$ cat src/rtl/uart_cmd_rx_if.sv
// rtl/uart_cmd_rx_if.sv - command bus between UART command receiver and core
interface uart_cmd_rx_if;
  logic [2:0]  cmd;
  logic [31:0] cmd_arg0;
  logic        cmd_valid;
  logic        cmd_ready;

  modport master (output cmd, output cmd_arg0, output cmd_valid, input cmd_ready);
  modport slave  (input cmd, input cmd_arg0, input cmd_valid, output cmd_ready);
endinterface

$ cat src/rtl/uart_cmd_rx.sv
// rtl/uart_cmd_rx.sv - UART 8N1 framed command receiver feeding a one-entry valid/ready slot
module uart_cmd_rx #(
  parameter int CLKS_PER_BIT  = 434,
  parameter int TIMEOUT_BYTES = 16
) (
  input  logic                 clk,
  input  logic                 reset,
  input  logic                 rx,
  uart_cmd_rx_if.master        cmd_bus,
  output logic                 err_framing,
  output logic                 err_checksum,
  output logic                 err_overrun
);

  localparam int TW = $clog2(CLKS_PER_BIT);
  localparam logic [TW-1:0] BIT_LAST  = TW'(CLKS_PER_BIT - 1);
  localparam logic [TW-1:0] HALF_LAST = TW'(CLKS_PER_BIT / 2 - 1);
  localparam int TO_CYCLES = TIMEOUT_BYTES * 10 * CLKS_PER_BIT;
  localparam int TOW = $clog2(TO_CYCLES);
  localparam logic [TOW-1:0] TO_LAST = TOW'(TO_CYCLES - 1);

  typedef enum logic [2:0] {R_IDLE, R_START, R_DATA, R_STOP, R_WAIT_HIGH} rx_state_t;
  typedef enum logic [1:0] {P_SYNC, P_CMD, P_ARG, P_CSUM} parse_state_t;

  rx_state_t    rstate;
  parse_state_t pstate;

  logic          rx_meta, rx_sync, rx_prev;
  logic [TW-1:0] timer;
  logic [2:0]    bit_cnt;
  logic [7:0]    shreg;
  logic          byte_strobe;
  logic [7:0]    byte_data;
  logic          err_framing_q;

  logic [TOW-1:0] to_cnt;
  logic [7:0]     cmd_byte;
  logic [7:0]     csum;
  logic [31:0]    arg;
  logic [1:0]     idx;
  logic           err_checksum_q, err_overrun_q;
  logic [2:0]     cmd_q;
  logic [31:0]    cmd_arg0_q;
  logic           cmd_valid_q;

  always_ff @(posedge clk) begin
    if (!reset) begin
      rx_meta       <= 1'b1;
      rx_sync       <= 1'b1;
      rx_prev       <= 1'b1;
      rstate        <= R_IDLE;
      timer         <= '0;
      bit_cnt       <= '0;
      shreg         <= '0;
      byte_strobe   <= 1'b0;
      byte_data     <= '0;
      err_framing_q <= 1'b0;
    end else begin
      rx_meta       <= rx;
      rx_sync       <= rx_meta;
      rx_prev       <= rx_sync;
      byte_strobe   <= 1'b0;
      err_framing_q <= 1'b0;
      timer         <= timer + TW'(1);
      case (rstate)
        R_IDLE: begin
          timer <= '0;
          if (rx_prev && !rx_sync) rstate <= R_START;
        end
        R_START: begin
          // A high level at mid start bit is treated as a line glitch
          if (timer == HALF_LAST) begin
            timer   <= '0;
            bit_cnt <= '0;
            rstate  <= rx_sync ? R_IDLE : R_DATA;
          end
        end
        R_DATA: begin
          if (timer == BIT_LAST) begin
            timer   <= '0;
            shreg   <= {rx_sync, shreg[7:1]};
            bit_cnt <= bit_cnt + 3'd1;
            if (bit_cnt == 3'd7) rstate <= R_STOP;
          end
        end
        R_STOP: begin
          if (timer == BIT_LAST) begin
            timer <= '0;
            if (rx_sync) begin
              byte_strobe <= 1'b1;
              byte_data   <= shreg;
              rstate      <= R_IDLE;
            end else begin
              err_framing_q <= 1'b1;
              rstate        <= R_WAIT_HIGH;
            end
          end
        end
        R_WAIT_HIGH: begin
          timer <= '0;
          if (rx_sync) rstate <= R_IDLE;
        end
        default: rstate <= R_IDLE;
      endcase
    end
  end

  always_ff @(posedge clk) begin
    if (!reset) begin
      pstate         <= P_SYNC;
      to_cnt         <= '0;
      cmd_byte       <= '0;
      csum           <= '0;
      arg            <= '0;
      idx            <= '0;
      err_checksum_q <= 1'b0;
      err_overrun_q  <= 1'b0;
      cmd_q          <= '0;
      cmd_arg0_q     <= '0;
      cmd_valid_q    <= 1'b0;
    end else begin
      err_checksum_q <= 1'b0;
      err_overrun_q  <= 1'b0;
      if (cmd_valid_q && cmd_bus.cmd_ready) cmd_valid_q <= 1'b0;

      if (err_framing_q) begin
        pstate <= P_SYNC;
        to_cnt <= '0;
      end else if (byte_strobe) begin
        to_cnt <= '0;
        case (pstate)
          P_SYNC: if (byte_data == 8'hA5) pstate <= P_CMD;
          P_CMD: begin
            cmd_byte <= byte_data;
            csum     <= byte_data;
            idx      <= '0;
            pstate   <= P_ARG;
          end
          P_ARG: begin
            // Little-endian: after four shifts byte 0 lands in arg[7:0]
            arg  <= {byte_data, arg[31:8]};
            csum <= csum ^ byte_data;
            idx  <= idx + 2'd1;
            if (idx == 2'd3) pstate <= P_CSUM;
          end
          P_CSUM: begin
            pstate <= P_SYNC;
            if (byte_data == csum && cmd_byte[7:3] == 5'd0) begin
              if (!cmd_valid_q || cmd_bus.cmd_ready) begin
                cmd_q       <= cmd_byte[2:0];
                cmd_arg0_q  <= arg;
                cmd_valid_q <= 1'b1;
              end else begin
                err_overrun_q <= 1'b1;
              end
            end else begin
              err_checksum_q <= 1'b1;
            end
          end
          default: pstate <= P_SYNC;
        endcase
      end else if (pstate != P_SYNC) begin
        if (to_cnt == TO_LAST) begin
          pstate <= P_SYNC;
          to_cnt <= '0;
        end else begin
          to_cnt <= to_cnt + TOW'(1);
        end
      end else begin
        to_cnt <= '0;
      end
    end
  end

  assign cmd_bus.cmd       = cmd_q;
  assign cmd_bus.cmd_arg0  = cmd_arg0_q;
  assign cmd_bus.cmd_valid = cmd_valid_q;
  assign err_framing       = err_framing_q;
  assign err_checksum      = err_checksum_q;
  assign err_overrun       = err_overrun_q;

endmodule

$ cat src/flat_wrapper.sv
// flat-port wrapper written by rule: the top's interface ports become plain ports
module uart_cmd_rx_flat 
#(
  parameter int CLKS_PER_BIT  = 434,
  parameter int TIMEOUT_BYTES = 16
)
  (clk, reset, rx, err_framing, err_checksum, err_overrun, cmd_bus_cmd, cmd_bus_cmd_arg0, cmd_bus_cmd_valid, cmd_bus_cmd_ready);
  uart_cmd_rx_if cmd_bus_i ();
  input  logic clk;
  input  logic reset;
  input  logic rx;
  output logic err_framing;
  output logic err_checksum;
  output logic err_overrun;
  output wire logic [$bits(cmd_bus_i.cmd)-1:0] cmd_bus_cmd;
  output wire logic [$bits(cmd_bus_i.cmd_arg0)-1:0] cmd_bus_cmd_arg0;
  output wire logic [$bits(cmd_bus_i.cmd_valid)-1:0] cmd_bus_cmd_valid;
  input wire logic [$bits(cmd_bus_i.cmd_ready)-1:0] cmd_bus_cmd_ready;
  assign cmd_bus_cmd = cmd_bus_i.cmd;
  assign cmd_bus_cmd_arg0 = cmd_bus_i.cmd_arg0;
  assign cmd_bus_cmd_valid = cmd_bus_i.cmd_valid;
  assign cmd_bus_i.cmd_ready = cmd_bus_cmd_ready;
  uart_cmd_rx #(.CLKS_PER_BIT(CLKS_PER_BIT), .TIMEOUT_BYTES(TIMEOUT_BYTES)) u_core (.clk(clk), .reset(reset), .rx(rx), .cmd_bus(cmd_bus_i), .err_framing(err_framing), .err_checksum(err_checksum), .err_overrun(err_overrun));
endmodule
$ cat config.mk
export PLATFORM = ihp-sg13g2
export DESIGN_NAME = uart_cmd_rx_flat
export DESIGN_NICKNAME = d
export VERILOG_FILES = /design/src/rtl/uart_cmd_rx_if.sv /design/src/rtl/uart_cmd_rx.sv /design/src/flat_wrapper.sv
export SDC_FILE = /design/constraint.sdc
export NUM_CORES = 1
export LEC_CHECK = 0
export ABC_AREA = 1
export ABC_CLOCK_PERIOD_IN_PS = 1800
export BUFFER_PORTS_ARGS = -buffer_cell sg13g2_buf_1
export CAP_MARGIN = 40
export CORE_UTILIZATION = 59
export CTS_BUF_LIST = sg13g2_buf_16
export DETAILED_ROUTE_END_ITERATION = 6
export PLACE_DENSITY_LB_ADDON = 0.1
export SETUP_SLACK_MARGIN = 0.3
export SYNTH_ARGS = -nofsm -noshare
export SYNTH_HDL_FRONTEND = slang
export SYNTH_SLANG_ARGS = --single-unit
$ cat constraint.sdc
create_clock -name clk -period 1.8 [get_ports clk]
set_input_delay 0.45 -clock clk [delete_from_list [all_inputs] [get_ports clk]]
set_output_delay 0.45 -clock clk [all_outputs]
set_load 0.01 [all_outputs]
==> summary by stage, run 1 <==
Synth
The synthesized area per cell is between 15 and 20 um2. The cell count after synthesis came out at 684. Counting distinct cell types in the post-synthesis netlist gives 26. Of the total synthesized cell area, the portion taken by XOR and XNOR cells is 0.0138. The post-synthesis share of cell area spent on and, or, nand and nor gates is 0.114. The portion of synthesized area spent on multiplexers is 0. After synthesis the netlist holds a flip-flop and latch count of between 100 and 150. For this run, the number of Yosys warnings is 1. In the post-synthesis netlist, the biggest area contributors are dfrbpq_1, a21oi_1, o21ai_1, inv_1, nor2_1. For this run, the register share of the synthesized area comes to 0.607. The cell type with the largest total area after synthesis is dfrbpq_1.

After synthesis, the largest family of logic cells by area is compound AO/OA/AOI/OAI gates. The portion of synthesized cell area occupied by the leading cell type is 0.607. Summing every instance area after synthesis gives 0.0115 mm2. The area fraction in compound gates after synthesis came to 0.188.

Routing
The Metal4 layer wire length in the routed design is roughly 910 um. After detailed routing, the average wire length per cell comes to around 22 um. The Metal2 routed wirelength after detailed routing is between 10000 and 15000 um.

The detailed-routed wire length on Metal3 is ~8400 um. The detailed-route via count is between 5000 and 6000. The remaining number of nets flagged by the antenna check after routing is 0. The initial DRC count is between 200 and 300. Wires add up to between 20000 and 25000 um. The post-route DRC violation count is 0. The uppermost layer routed is Metal4.

The number of search-and-repair iterations in the first detailed-routing pass is 4. Using the TritonRoute via totals, the vias-per-cell ratio works out to 5.59.

Clock tree
The root buffer cell is buf_16. The number of CTS-inserted buffers is between 40 and 50. The longest clock path from root to sink contains 3 buffers. The clock insertion delay at the later pin of the skew report is between 0.2 and 0.3 ns.

The clock sink count is between 100 and 150. TritonCTS built the clock tree. The number of H-tree branching levels is 5. The clock-pin transition on the worst setup and hold timing paths is approximately 0.020 ns.

STA
The max-slew violation count was 0. Setup repair after global routing left no endpoint under its margin. The clock period minus worst slack is 1.44 ns. Headroom to the max-slew limit came out at 0.881. Of the available clock period, the critical path in the final layout requires 0.798. The worst hold-check slack is ~0.27 ns. For the final database, setup skew stands at around 0.013 ns. Setup slack closes at 0.364 ns. The maximum frequency from static timing analysis is approximately 0.7 GHz. The setup total negative slack is 0 ns.

The actual slew at the worst max-slew pin is roughly 0.3 ns. The final hold violation count is 0. The max-fanout violation count was 1. Setup violations remaining at the end of the flow were counted as 0.

Worst hold path
In this run the worst hold path is classified as reg2reg. In this run the most critical hold path is launched from u_core.rx_meta$_SDFF_PN1_.

Place
Routability-driven placement finished with a final weighted congestion of 0.482. The number of buffer cells added on primary ports is between 40 and 50. The post-place setup slack is approximately 0.14 ns. After legalization and detailed placement, the total HPWL measured roughly 14000 um.

Global route
Entering global routing, the biggest net connects 17 pins. The number of global-route vias before repair is 5392. Across every metal layer, demand over resource in global routing totals 0.0953.

The first-pass GRT wire length is roughly 34000 um. The total overflow reported by the global router is 0. The initial antenna violation count is 0.

Floorplanning
The x dimension of the die is 175 um. For this configuration, the core starts out at a cell density of 0.610. 43 I/O pins were placed. The core region is between 0.015 and 0.02 mm2. The height of the die is ~170 um. The tap cell count is 0.

The die area is 0.0306 mm2. After floorplanning, the core was divided into 36 placement rows.

Layout
0 antenna diodes ended up in the layout. At the end of the flow, the number of nets in the layout was roughly 970. The fraction of final layout cells with drive strength greater than 1 is 0.0891. The area growth from synthesis to layout is 35.2%.

The filler cell count in the final layout is ~670.

Pwr
Total power for the finished layout comes to approximately 10 mW. The highest ir drop seen on vdd is around 5.6 mV. Power spread over the standard cell area amounts to around 640 mW/mm2. The static leakage is about 340 nW.

Setup path
STA puts the critical path data required time at 1.96 ns. The sort of element at the end of the critical path is a flip-flop. The critical path launch point type is a flip-flop. The arrival time at the worst endpoint is between 1.5 and 2 ns.

In this run the critical register-to-register path is launched from u_core.to_cnt[0]$_SDFF_PP0_. The critical-path maximum fanout is 3. By startpoint and endpoint, the worst setup path is classified as reg2reg. The most critical setup path has its startpoint at u_core.to_cnt[0]$_SDFF_PP0_.

Outcome
The final reports fail on fanout limit. The run finished, with violations left.

Flow run
The number of violations of the max-capacitance limit is 0.
-- where the power goes --
part / switching, mW / total, mW / internal [mW]
Clock: 1.36 / 5.32 / 3.96
Combinational: 0.231 / 0.322 / 0.0910
Sequential: 0.0271 / 4.39 / 4.37
-- Yosys cell counts --
master,n
a21o_1,2
a21oi_1,122
a221oi_1,1
a22oi_1,2
and2_1,5
buf_1,28
buf_2,13
buf_4,2
dfrbpq_1,143
inv_1,94
inv_8,1
nand2_1,27
nand2_2,3
nand2b_1,4
nand3_1,12
nand4_1,6
nor2_1,43
nor2b_1,11
nor2b_2,1
nor3_1,31
nor3_2,4
nor4_1,6
o21ai_1,111
tiehi,1
xnor2_1,4
xor2_1,7
-- critical path, stage by stage (launching register included) --
cell	delay, ns
dfrbpq_2	0.19
nand2_2	0.07
nor3_2	0.12
nand3_1	0.10
buf_4	0.11
buf_1	0.07
buf_1	0.06
buf_1	0.07
buf_1	0.06
buf_1	0.06
buf_1	0.06
buf_1	0.06
buf_1	0.06
buf_1	0.06
buf_1	0.07
nand2_1	0.04
a21oi_2	0.06
-- per-layer routing --
layer   vias to the layer above  GRT usage
Metal4                        0    0.00148
Metal3                      169      0.131
Metal1                     2834          -
Metal2                     2454      0.265
Metal5                        -          0
-- cell usage in the layout (no fill, tap or decap), types with 3 or more instances in the layout --
cell type and instances:
nand4_1 6, nand2_1 25, nand2b_1 4, o21ai_1 111
nor2_1 41, inv_1 108, nor3_2 5, buf_2 10
nand2_2 5, xor2_1 7, nor4_1 4, buf_8 3
xnor2_1 4, dfrbpq_1 139, nor3_1 30, buf_16 49
nor2b_1 10, and2_1 5, tiehi 143, dfrbpq_2 4
a21oi_1 121, nand3_1 12, buf_1 114
-- sequential cells by signal (all words and copies together), names as in the netlist, 2 cells and up --
name                     cells
u_core.rstate                3
u_core.idx                   2
u_core.to_cnt               17
u_core.bit_cnt               3
u_core.cmd_bus.cmd           3
u_core.arg                  32
u_core.csum                  8
u_core.cmd_byte              8
u_core.byte_data             8
u_core.cmd_bus.cmd_arg0     32
u_core.pstate                2
u_core.shreg                 8
u_core.timer                 9
-- logic make-up after synthesis --
group,Yosys count
compound gates,238
xor+xnor,11
buf+inv,138
flops,143
other cells,1
simple gates,153
-- metrics by stage --
step	instances	util	instance area [um2]
6_report	976	0.824	15600
5_1_grt	976	0.824	15600
4_1_cts	967	0.816	15500
3_5_place_dp	887	0.687	13000
3_3_place_gp	887	0.687	13000
2_1_floorplan	826	-	12600
-- worst paths after layout --
check | end | slack (ns) | cells past startpoint
worst max-delay path | u_core.to_cnt[6]$_SDFF_PP0_ | 0.36 | 16
worst min-delay path | u_core.rx_sync$_SDFF_PN1_ | 0.27 | 1
worst max register to register | u_core.to_cnt[6]$_SDFF_PP0_ | 0.36 | 16
worst min register to register | u_core.rx_sync$_SDFF_PN1_ | 0.27 | 1
-- layout make-up --
class,instances,area (um2),share of cell area
inverters,95,532,0.0340
multi-input cells,402,3710,0.238
tie cells,143,1040,0.0665
flip-flops and latches,143,7010,0.449
clock inverters,15,81.6,0.00523
repair buffers,129,1020,0.0652
clock buffers,49,2220,0.142
-- timing repair --
item	in CTS	in global routing
setup buffers	16	9
gates resized for setup	5	17
hold buffers	0	0
pin swaps	4	8
setup endpoints to repair	28	65
No activity file was read; power rests on OpenSTA's default activity.
==> run 2, diff against run 1 <==
--- a/config.mk
+++ b/config.mk
@@ -5,11 +5,11 @@
 export SDC_FILE = /design/constraint.sdc
 export NUM_CORES = 1
 export LEC_CHECK = 0
-export ABC_AREA = 1
-export ABC_CLOCK_PERIOD_IN_PS = 1800
+export ABC_AREA = 0
+export ABC_CLOCK_PERIOD_IN_PS = 1200
 export BUFFER_PORTS_ARGS = -buffer_cell sg13g2_buf_1
 export CAP_MARGIN = 40
-export CORE_UTILIZATION = 59
+export CORE_UTILIZATION = 54
 export CTS_BUF_LIST = sg13g2_buf_16
 export DETAILED_ROUTE_END_ITERATION = 6
 export PLACE_DENSITY_LB_ADDON = 0.1
==> constraint.sdc (replaced) <==
create_clock -name clk -period 1.2 [get_ports clk]
set_input_delay 0.3 -clock clk [delete_from_list [all_inputs] [get_ports clk]]
set_output_delay 0.3 -clock clk [all_outputs]
set_load 0.01 [all_outputs]
==> run 2 against run 1 <==
The flow finishes with violations (fanout limit, setup timing). First-iteration DRC count up 44%. Clock skew fell by 0.0042 ns. Highest routed layer unchanged. Maximum frequency rose by 8.1%. Clock power increased by 52%. Die area rose by 14%. Wire length is 25% higher.
==> summary by stage, run 2 <==
Outcome
The flow ran to the end, but the final reports show violations. The final reports fail on fanout limit, setup timing.

Worst hold path
The worst hold-check path type is in2reg.

STA
Setup repair after global routing could not meet its margin everywhere. The max-fanout violation count is 1. The clock period minus worst slack is 1.33 ns. Setup violations remaining at the end of the flow were counted as 35. For the pin with the worst max-slew slack, the measured transition is 0.256 ns.

In the finished design, the share of the clock period the worst path needs comes to 1.11. The worst pin sits at a relative slew slack of 0.898. For the final database, setup skew stands at between 0.008 and 0.009 ns. The final hold violation count is 0.

The worst setup slack after layout is -0.129 ns. The max-slew violation count is 0. For this run, the top clock speed supported by timing is between 0.7 and 0.8 GHz.

Layout
The most common library cell in the layout ignoring fill and taps is tiehi. The cell area after layout is 0.0188 mm2. The filler cells instantiated in the layout total approximately 700. In the final layout, flip-flops and latches occupy 0.00708 mm2. The area growth from synthesis to layout is 51.6%. Of the cells placed in the final design, the portion with a size suffix greater than 1 is 0.321. The number of antenna cells inserted is 0.

In the layout the commonest cells are tiehi, buf_1, dfrbpq_1. After the last flow step, the layout net total stands at around 1100. In the final layout, the multi-input gates occupy about 0.0053 mm2.

Routing
For this run, design rule violations remaining after detail routing come to 0. The detailed-route via count is 6131. The initial DRC count is roughly 430. Dividing the detail-routed via count by the number of cells gives between 5 and 6. Once detail routing completed, the nets flagged for antenna violations numbered 0.

The pre-antenna-repair detailed-routing pass consisted of 5 iterations. After detailed routing, the average wire length per cell comes to about 25 um. The aggregate routed wire length is approximately 27000 um.

Clock tree
The clock-pin transition on the worst setup and hold timing paths is around 0.02 ns. The clock insertion delay at the later pin of the skew report is roughly 0.29 ns. The number of CTS-inserted buffers is about 50. No sink is reached through more buffers than the 3 on the longest clock path. Clock tree synthesis found a total of about 140 sinks. The clock tree from TritonCTS is done. CTS placed an instance of buf_16 at the clock tree root. The clock tree synthesis step divided the H-tree into 5 levels.

Floorplanning
The area of the core is 0.0223 mm2. Measured along the y axis, the die boundary spans around 190 um. Row generation in the floorplan step produced 39 rows.

Measured along the x axis, the die boundary spans around 190 um. The effective utilization at floorplan is 0.556. The tap cell count is 0.

The die covers about 0.035 mm2. For this design the top-level I/O count stands at 43.

Place
Summing all placed instances gives a cell area of between 0.01 and 0.015 mm2. In this run the tool buffered the top-level ports with 42 buffer cells. Before CTS, the worst setup slack after placement is -0.115 ns. The congestion estimate from routability-driven global placement came to around 0.46. The final HPWL from detailed placement is roughly 15000 um.

Pwr
The highest ir drop seen on vdd is about 15 mV. The static leakage is between 400 and 500 nW. The total power per unit cell area is about 780 mW/mm2.

Setup path
In this run the worst path has a maximum fanout of 8. The classification of the worst setup path is reg2reg. At the worst endpoint, the required time is 1.36 ns.

The arrival time at the worst endpoint is approximately 1.5 ns. STA classifies the critical path startpoint as a flip-flop. The reg2reg setup slack is -0.13 ns. The worst setup path is captured at a flip-flop.

Synth
The cell area that synthesis handed to floorplanning was about 0.012 mm2. In the post-synthesis netlist, the cell with the most instances is dfrbpq_1. The cell count after synthesis is 701. For this run, the leading register cell type out of synthesis is dfrbpq_1. The commonest cells after synthesis are dfrbpq_1, nand2_1, a21oi_1, o21ai_1, nor2_1.

For this run, the number of Yosys warnings is 1. Ranked by total cell area, the synthesized netlist is headed by dfrbpq_1, nand2_1, a21oi_1, o21ai_1, nand2b_1. The share of synthesized area in the top cell type comes to 0.565.

The netlist uses 33 different library cells. The flip-flop and latch count after synthesis is between 100 and 150. The largest total area in the synthesized netlist belongs to dfrbpq_1. The post-synthesis sequential area ratio is 0.565. The synthesized area per cell is between 15 and 20 um2.

Flow run
Max-cap violations in this run came to 0.

Global route
The global routing usage summed across all routing layers is 0.0955. The first global-routing pass estimated 38600 um of wire. The initial antenna violation count is 0. The number of global-route vias before repair is 5842. Entering global routing, the biggest net connects 17 pins. After global routing the overflow that remains totals 0.
## run 2: cell type report
cell class                 instances  area share
tie                              143      0.0552
clock inverter                    15     0.00434
clock buffer                      49       0.118
timing repair buffer             235       0.160
multi-input combinational        491       0.283
inverter                           8     0.00309
sequential                       143       0.376
## run 2: worst paths after layout
kind | from | to | depth (start not counted)
setup / recovery | u_core.byte_data[4]$_SDFFE_PN0P_ | u_core.cmd_bus.cmd_arg0[28]$_SDFFE_PN0P_ | 9
setup reg to reg | u_core.byte_data[4]$_SDFFE_PN0P_ | u_core.cmd_bus.cmd_arg0[28]$_SDFFE_PN0P_ | 9
hold / removal | rx | u_core.rx_meta$_SDFF_PN1_ | 2
hold reg to reg | u_core.rx_meta$_SDFF_PN1_ | u_core.rx_sync$_SDFF_PN1_ | 1
## run 2: through the flow
step / power, mW / hold slack, ns / util / instances / setup TNS [ns]
floorplan: 6.61 / 0.253 / - / 843 / 0
global placement: 6.63 / 0.261 / 0.637 / 941 / -2.19
detailed placement: 6.63 / 0.270 / 0.637 / 941 / -2.88
CTS: 14.7 / 0.211 / 0.805 / 1056 / -2.17
finish: 14.7 / 0.211 / 0.843 / 1084 / -2.22
global route: 15.0 / 0.209 / 0.843 / 1084 / -6.59
## run 2: repair_timing
| action | in CTS | in global routing |
|---|---|---|
| pin swaps | 90 | 52 |
| resized for setup | 195 | 110 |
| setup endpoints to repair | 160 | 165 |
| setup buffers | 51 | 28 |
| hold buffers | 0 | 0 |
## run 2: layer usage
layer / GRT usage / part of all wire / wire length (um)
Metal5: 0 / 0 / 0
Metal4: 0.00412 / 0.066 / 1780
Metal3: 0.120 / 0.34 / 9210
Metal2: 0.275 / 0.59 / 15800
## run 2: critical path, cell delays in order (launching register included)
cell and delay (ns):
dfrbpq_2 0.19, xnor2_1 0.09, nand4_1 0.18, buf_4 0.12
nor4_2 0.11, buf_8 0.14, buf_1 0.09, buf_8 0.08
nand2b_1 0.09, a21oi_1 0.09
## run 2: power breakdown
group,internal (mW),switching [mW]
Sequential,6.47,0.00328
Combinational,0.0302,0.124
Clock,5.94,2.12
Total,12.4,2.25
## run 2: logic make-up after synthesis
group,after synthesis,share of synthesized area
AND/OR/NAND/NOR,277,0.189
other,1,0.000586
XOR/XNOR,34,0.0398
AO/OA/AOI/OAI,164,0.124
multiplexers,16,0.0234
buffers and inverters,66,0.0578
flip-flops,143,0.565
==> run 3, diff against run 2 <==
--- a/config.mk
+++ b/config.mk
@@ -6,7 +6,7 @@
 export NUM_CORES = 1
 export LEC_CHECK = 0
 export ABC_AREA = 0
-export ABC_CLOCK_PERIOD_IN_PS = 1200
+export ABC_CLOCK_PERIOD_IN_PS = 1050
 export BUFFER_PORTS_ARGS = -buffer_cell sg13g2_buf_1
 export CAP_MARGIN = 40
 export CORE_UTILIZATION = 54
==> constraint.sdc (replaced) <==
create_clock -name clk -period 1.05 [get_ports clk]
set_input_delay 0.2625 -clock clk [delete_from_list [all_inputs] [get_ports clk]]
set_output_delay 0.2625 -clock clk [all_outputs]
set_load 0.01 [all_outputs]
==> run 3 against run 2 <==
The flow still finishes with violations (fanout limit, setup timing). Worst hold slack lost 0.076 ns. Clock power grew 16%. Sequential power grew 14%. Die area is the same. Largest cell class unchanged. Largest power group unchanged. Highest routed layer is now Metal5.
==> summary by stage, run 3 (synthesis results as in run 2) <==
Setup path
The classification of the worst setup path is reg2reg. Measured in cells, the most critical reg-to-reg path has a length of 9. Walking the worst path, the cells encountered are nor3_1, nand4_1, buf_2, nor4_2, buf_8, buf_1, buf_16, nand2_1, a21oi_1.

In this run the number of cells on the critical path is 9. On the critical path the largest part of the delay comes from simple AND/OR/NAND/NOR gates. The critical path's largest stage delay is around 0.18 ns. The worst setup path is captured at a flip-flop.

Together, buffers and inverters on the worst path number 4. The arrival time at the worst endpoint is 1.67 ns. Among all stages on the critical path, the largest delay is contributed by dfrbpq_1. Of all nets on the critical path, the largest fanout is 6.

The critical path launch point type is a flip-flop. The critical path data required time is approximately 1.2 ns.

Flow run
The number of violations of the max-capacitance limit is 0.

Place
The final HPWL from detailed placement is 16000 um. The final weighted congestion in routability-driven placement is approximately 0.45. In this run the tool buffered the top-level ports with between 40 and 50 buffer cells.

The number of placed instances, taps included is about 1000.

Pwr
Summed over all cells, the static leakage comes to 401 nW. The sequential fraction of design power is 0.436. IR analysis of the VDD net gives a maximum drop of 12.4 mV. The part of the power in the clock network is 0.551. Summed over all nets, the switching power comes to about 2.7 mW. The cell internal power dissipation is ~14 mW.

The proportion of total power due to net switching is 0.160. The power after layout is around 17 mW. The share of total power dissipated in combinational logic is 0.013. The total power per unit cell area is roughly 860 mW/mm2.

Outcome
The final reports fail on fanout limit, setup timing. The flow ran to the end, but the final reports show violations.

Floorplanning
The number of rows created at floorplan is 39. During I/O placement, the number of pins put on the boundary was 43. The die covers 0.0348 mm2.

The area of the core is ~0.022 mm2. The tap cell count is 0. The height of the die is about 190 um. For this configuration, the core starts out at a cell density of 0.556. The x dimension of the die is roughly 190 um.

Clock tree
The quantity of hold-fixing buffers added after cts is 0. The number of H-tree branching levels is 5. The clock-pin transition on the worst setup and hold timing paths is approximately 0.02 ns. CTS saw between 100 and 150 sinks. The number of clock buffers added by TritonCTS is 49. TritonCTS built the clock tree. In this run the clock root is driven by a buf_16.

Counting along the longest clock path gives a buffer depth of 3. At the later pin of the worst-skew pair, clock insertion delay measures ~0.30 ns.

STA
The setup total negative slack is -15.60 ns. The tightest hold path in the finished design has a slack of roughly 0.14 ns. The max-slew violation count is 0. Derived from the worst setup path, the maximum achievable clock frequency is around 0.65 GHz. At the pin with the least slew margin, the transition time is around 0.26 ns. The worst setup slack after layout is -0.480 ns. The worst pin sits at a relative slew slack of 0.898.

The max-fanout violation count is 1. The smallest clock period supported by the final layout is computed as ~1.5 ns. The final hold violation count is 0. Setup repair after global routing could not meet its margin everywhere. The final clock period utilization by the worst path is 1.46. Across the routed clock network, the largest skew measured is approximately 0.022 ns.

The number of setup violations in the final report is between 100 and 150.

Routing
In this run the remaining antenna-violating nets after routing total 0. For this run, design rule violations remaining after detail routing come to 0. The routed length per instance is 29.5 um. The aggregate routed wire length is 33500 um. The detailed-route vias per instance is between 6 and 7. The initial DRC count is roughly 610. The number of search-and-repair iterations in the first detailed-routing pass is 4.

Detailed routing inserted a total of between 6000 and 7000 vias.

Worst hold path
The number of cells on the worst hold path is 2. The worst hold-check path type is in2reg.

Global route
The number of global-route vias before repair is ~6100. For this run, the total global-route usage over all layers was measured as 0.105. The initial antenna violation count came to 0. The total overflow left after global routing is 0. The pin count of the biggest net entering global routing is 17.

The first global-routing pass estimated approximately 42000 um of wire.

Layout
The filler cell count in the final layout is between 500 and 600. 0 antenna diodes ended up in the layout. The most common library cell in the layout ignoring fill and taps is tiehi. After the last flow step, the layout net total stands at between 1000 and 1500. The post-route non-filler standard cell count is approximately 1100.

The top cell types in the final layout, fill and taps aside, are tiehi, buf_1, dfrbpq_1. The area growth from synthesis to layout is 58.8%. The fraction of final layout cells with drive strength greater than 1 is 0.335.
## run 3: layout make-up
cell class	count	area [um2]	area share
multi-input cells	491	5300	0.269
repair buffers	285	3930	0.199
clock inverters	15	81.6	0.00415
flip-flops and latches	143	7070	0.359
inverters	8	50.8	0.00258
tie cells	143	1040	0.0527
clock buffers	49	2220	0.113
## run 3: power by group through the flow
stage                     clock network [mW]  registers (mW)  logic [mW]
final                                   9.34            7.40       0.227
after global routing                    9.61            7.39       0.247
after CTS                               9.21            7.39       0.170
after detailed placement                   0            7.44       0.158
after global placement                     0            7.44       0.155
after floorplan                            0            7.44       0.105
## run 3: path summary, 6_finish.rpt
path | start | to | slack, ns
setup / recovery | u_core.cmd_byte[5]$_SDFFE_PN0P_ | u_core.cmd_bus.cmd_arg0[0]$_SDFFE_PN0P_ | -0.48
hold / removal | rx | u_core.rx_meta$_SDFF_PN1_ | 0.14
setup reg to reg | u_core.cmd_byte[5]$_SDFFE_PN0P_ | u_core.cmd_bus.cmd_arg0[0]$_SDFFE_PN0P_ | -0.48
hold reg to reg | u_core.rx_meta$_SDFF_PN1_ | u_core.rx_sync$_SDFF_PN1_ | 0.27
## run 3: per-stage QoR
step	cell area, um2	setup slack, ns	utilization
after floorplan	13700	-0.0987	-
after detailed placement	14700	-0.257	0.660
after global routing	19700	-0.521	0.883
after CTS	18500	-0.229	0.830
after global placement	14700	-0.217	0.660
final	19700	-0.480	0.883
## run 3: per-layer routing
metal | track usage | routed length (um)
Metal2 | 0.308 | 19400
Metal3 | 0.128 | 11500
Metal4 | 0.00592 | 2550
Metal5 | 0 | 1
## run 3: repair_timing
action                                  CTS  global route
setup buffers                            67            27
endpoints found under the setup margin  179           180
pin swaps                                95            43
gates resized for setup                 193           140
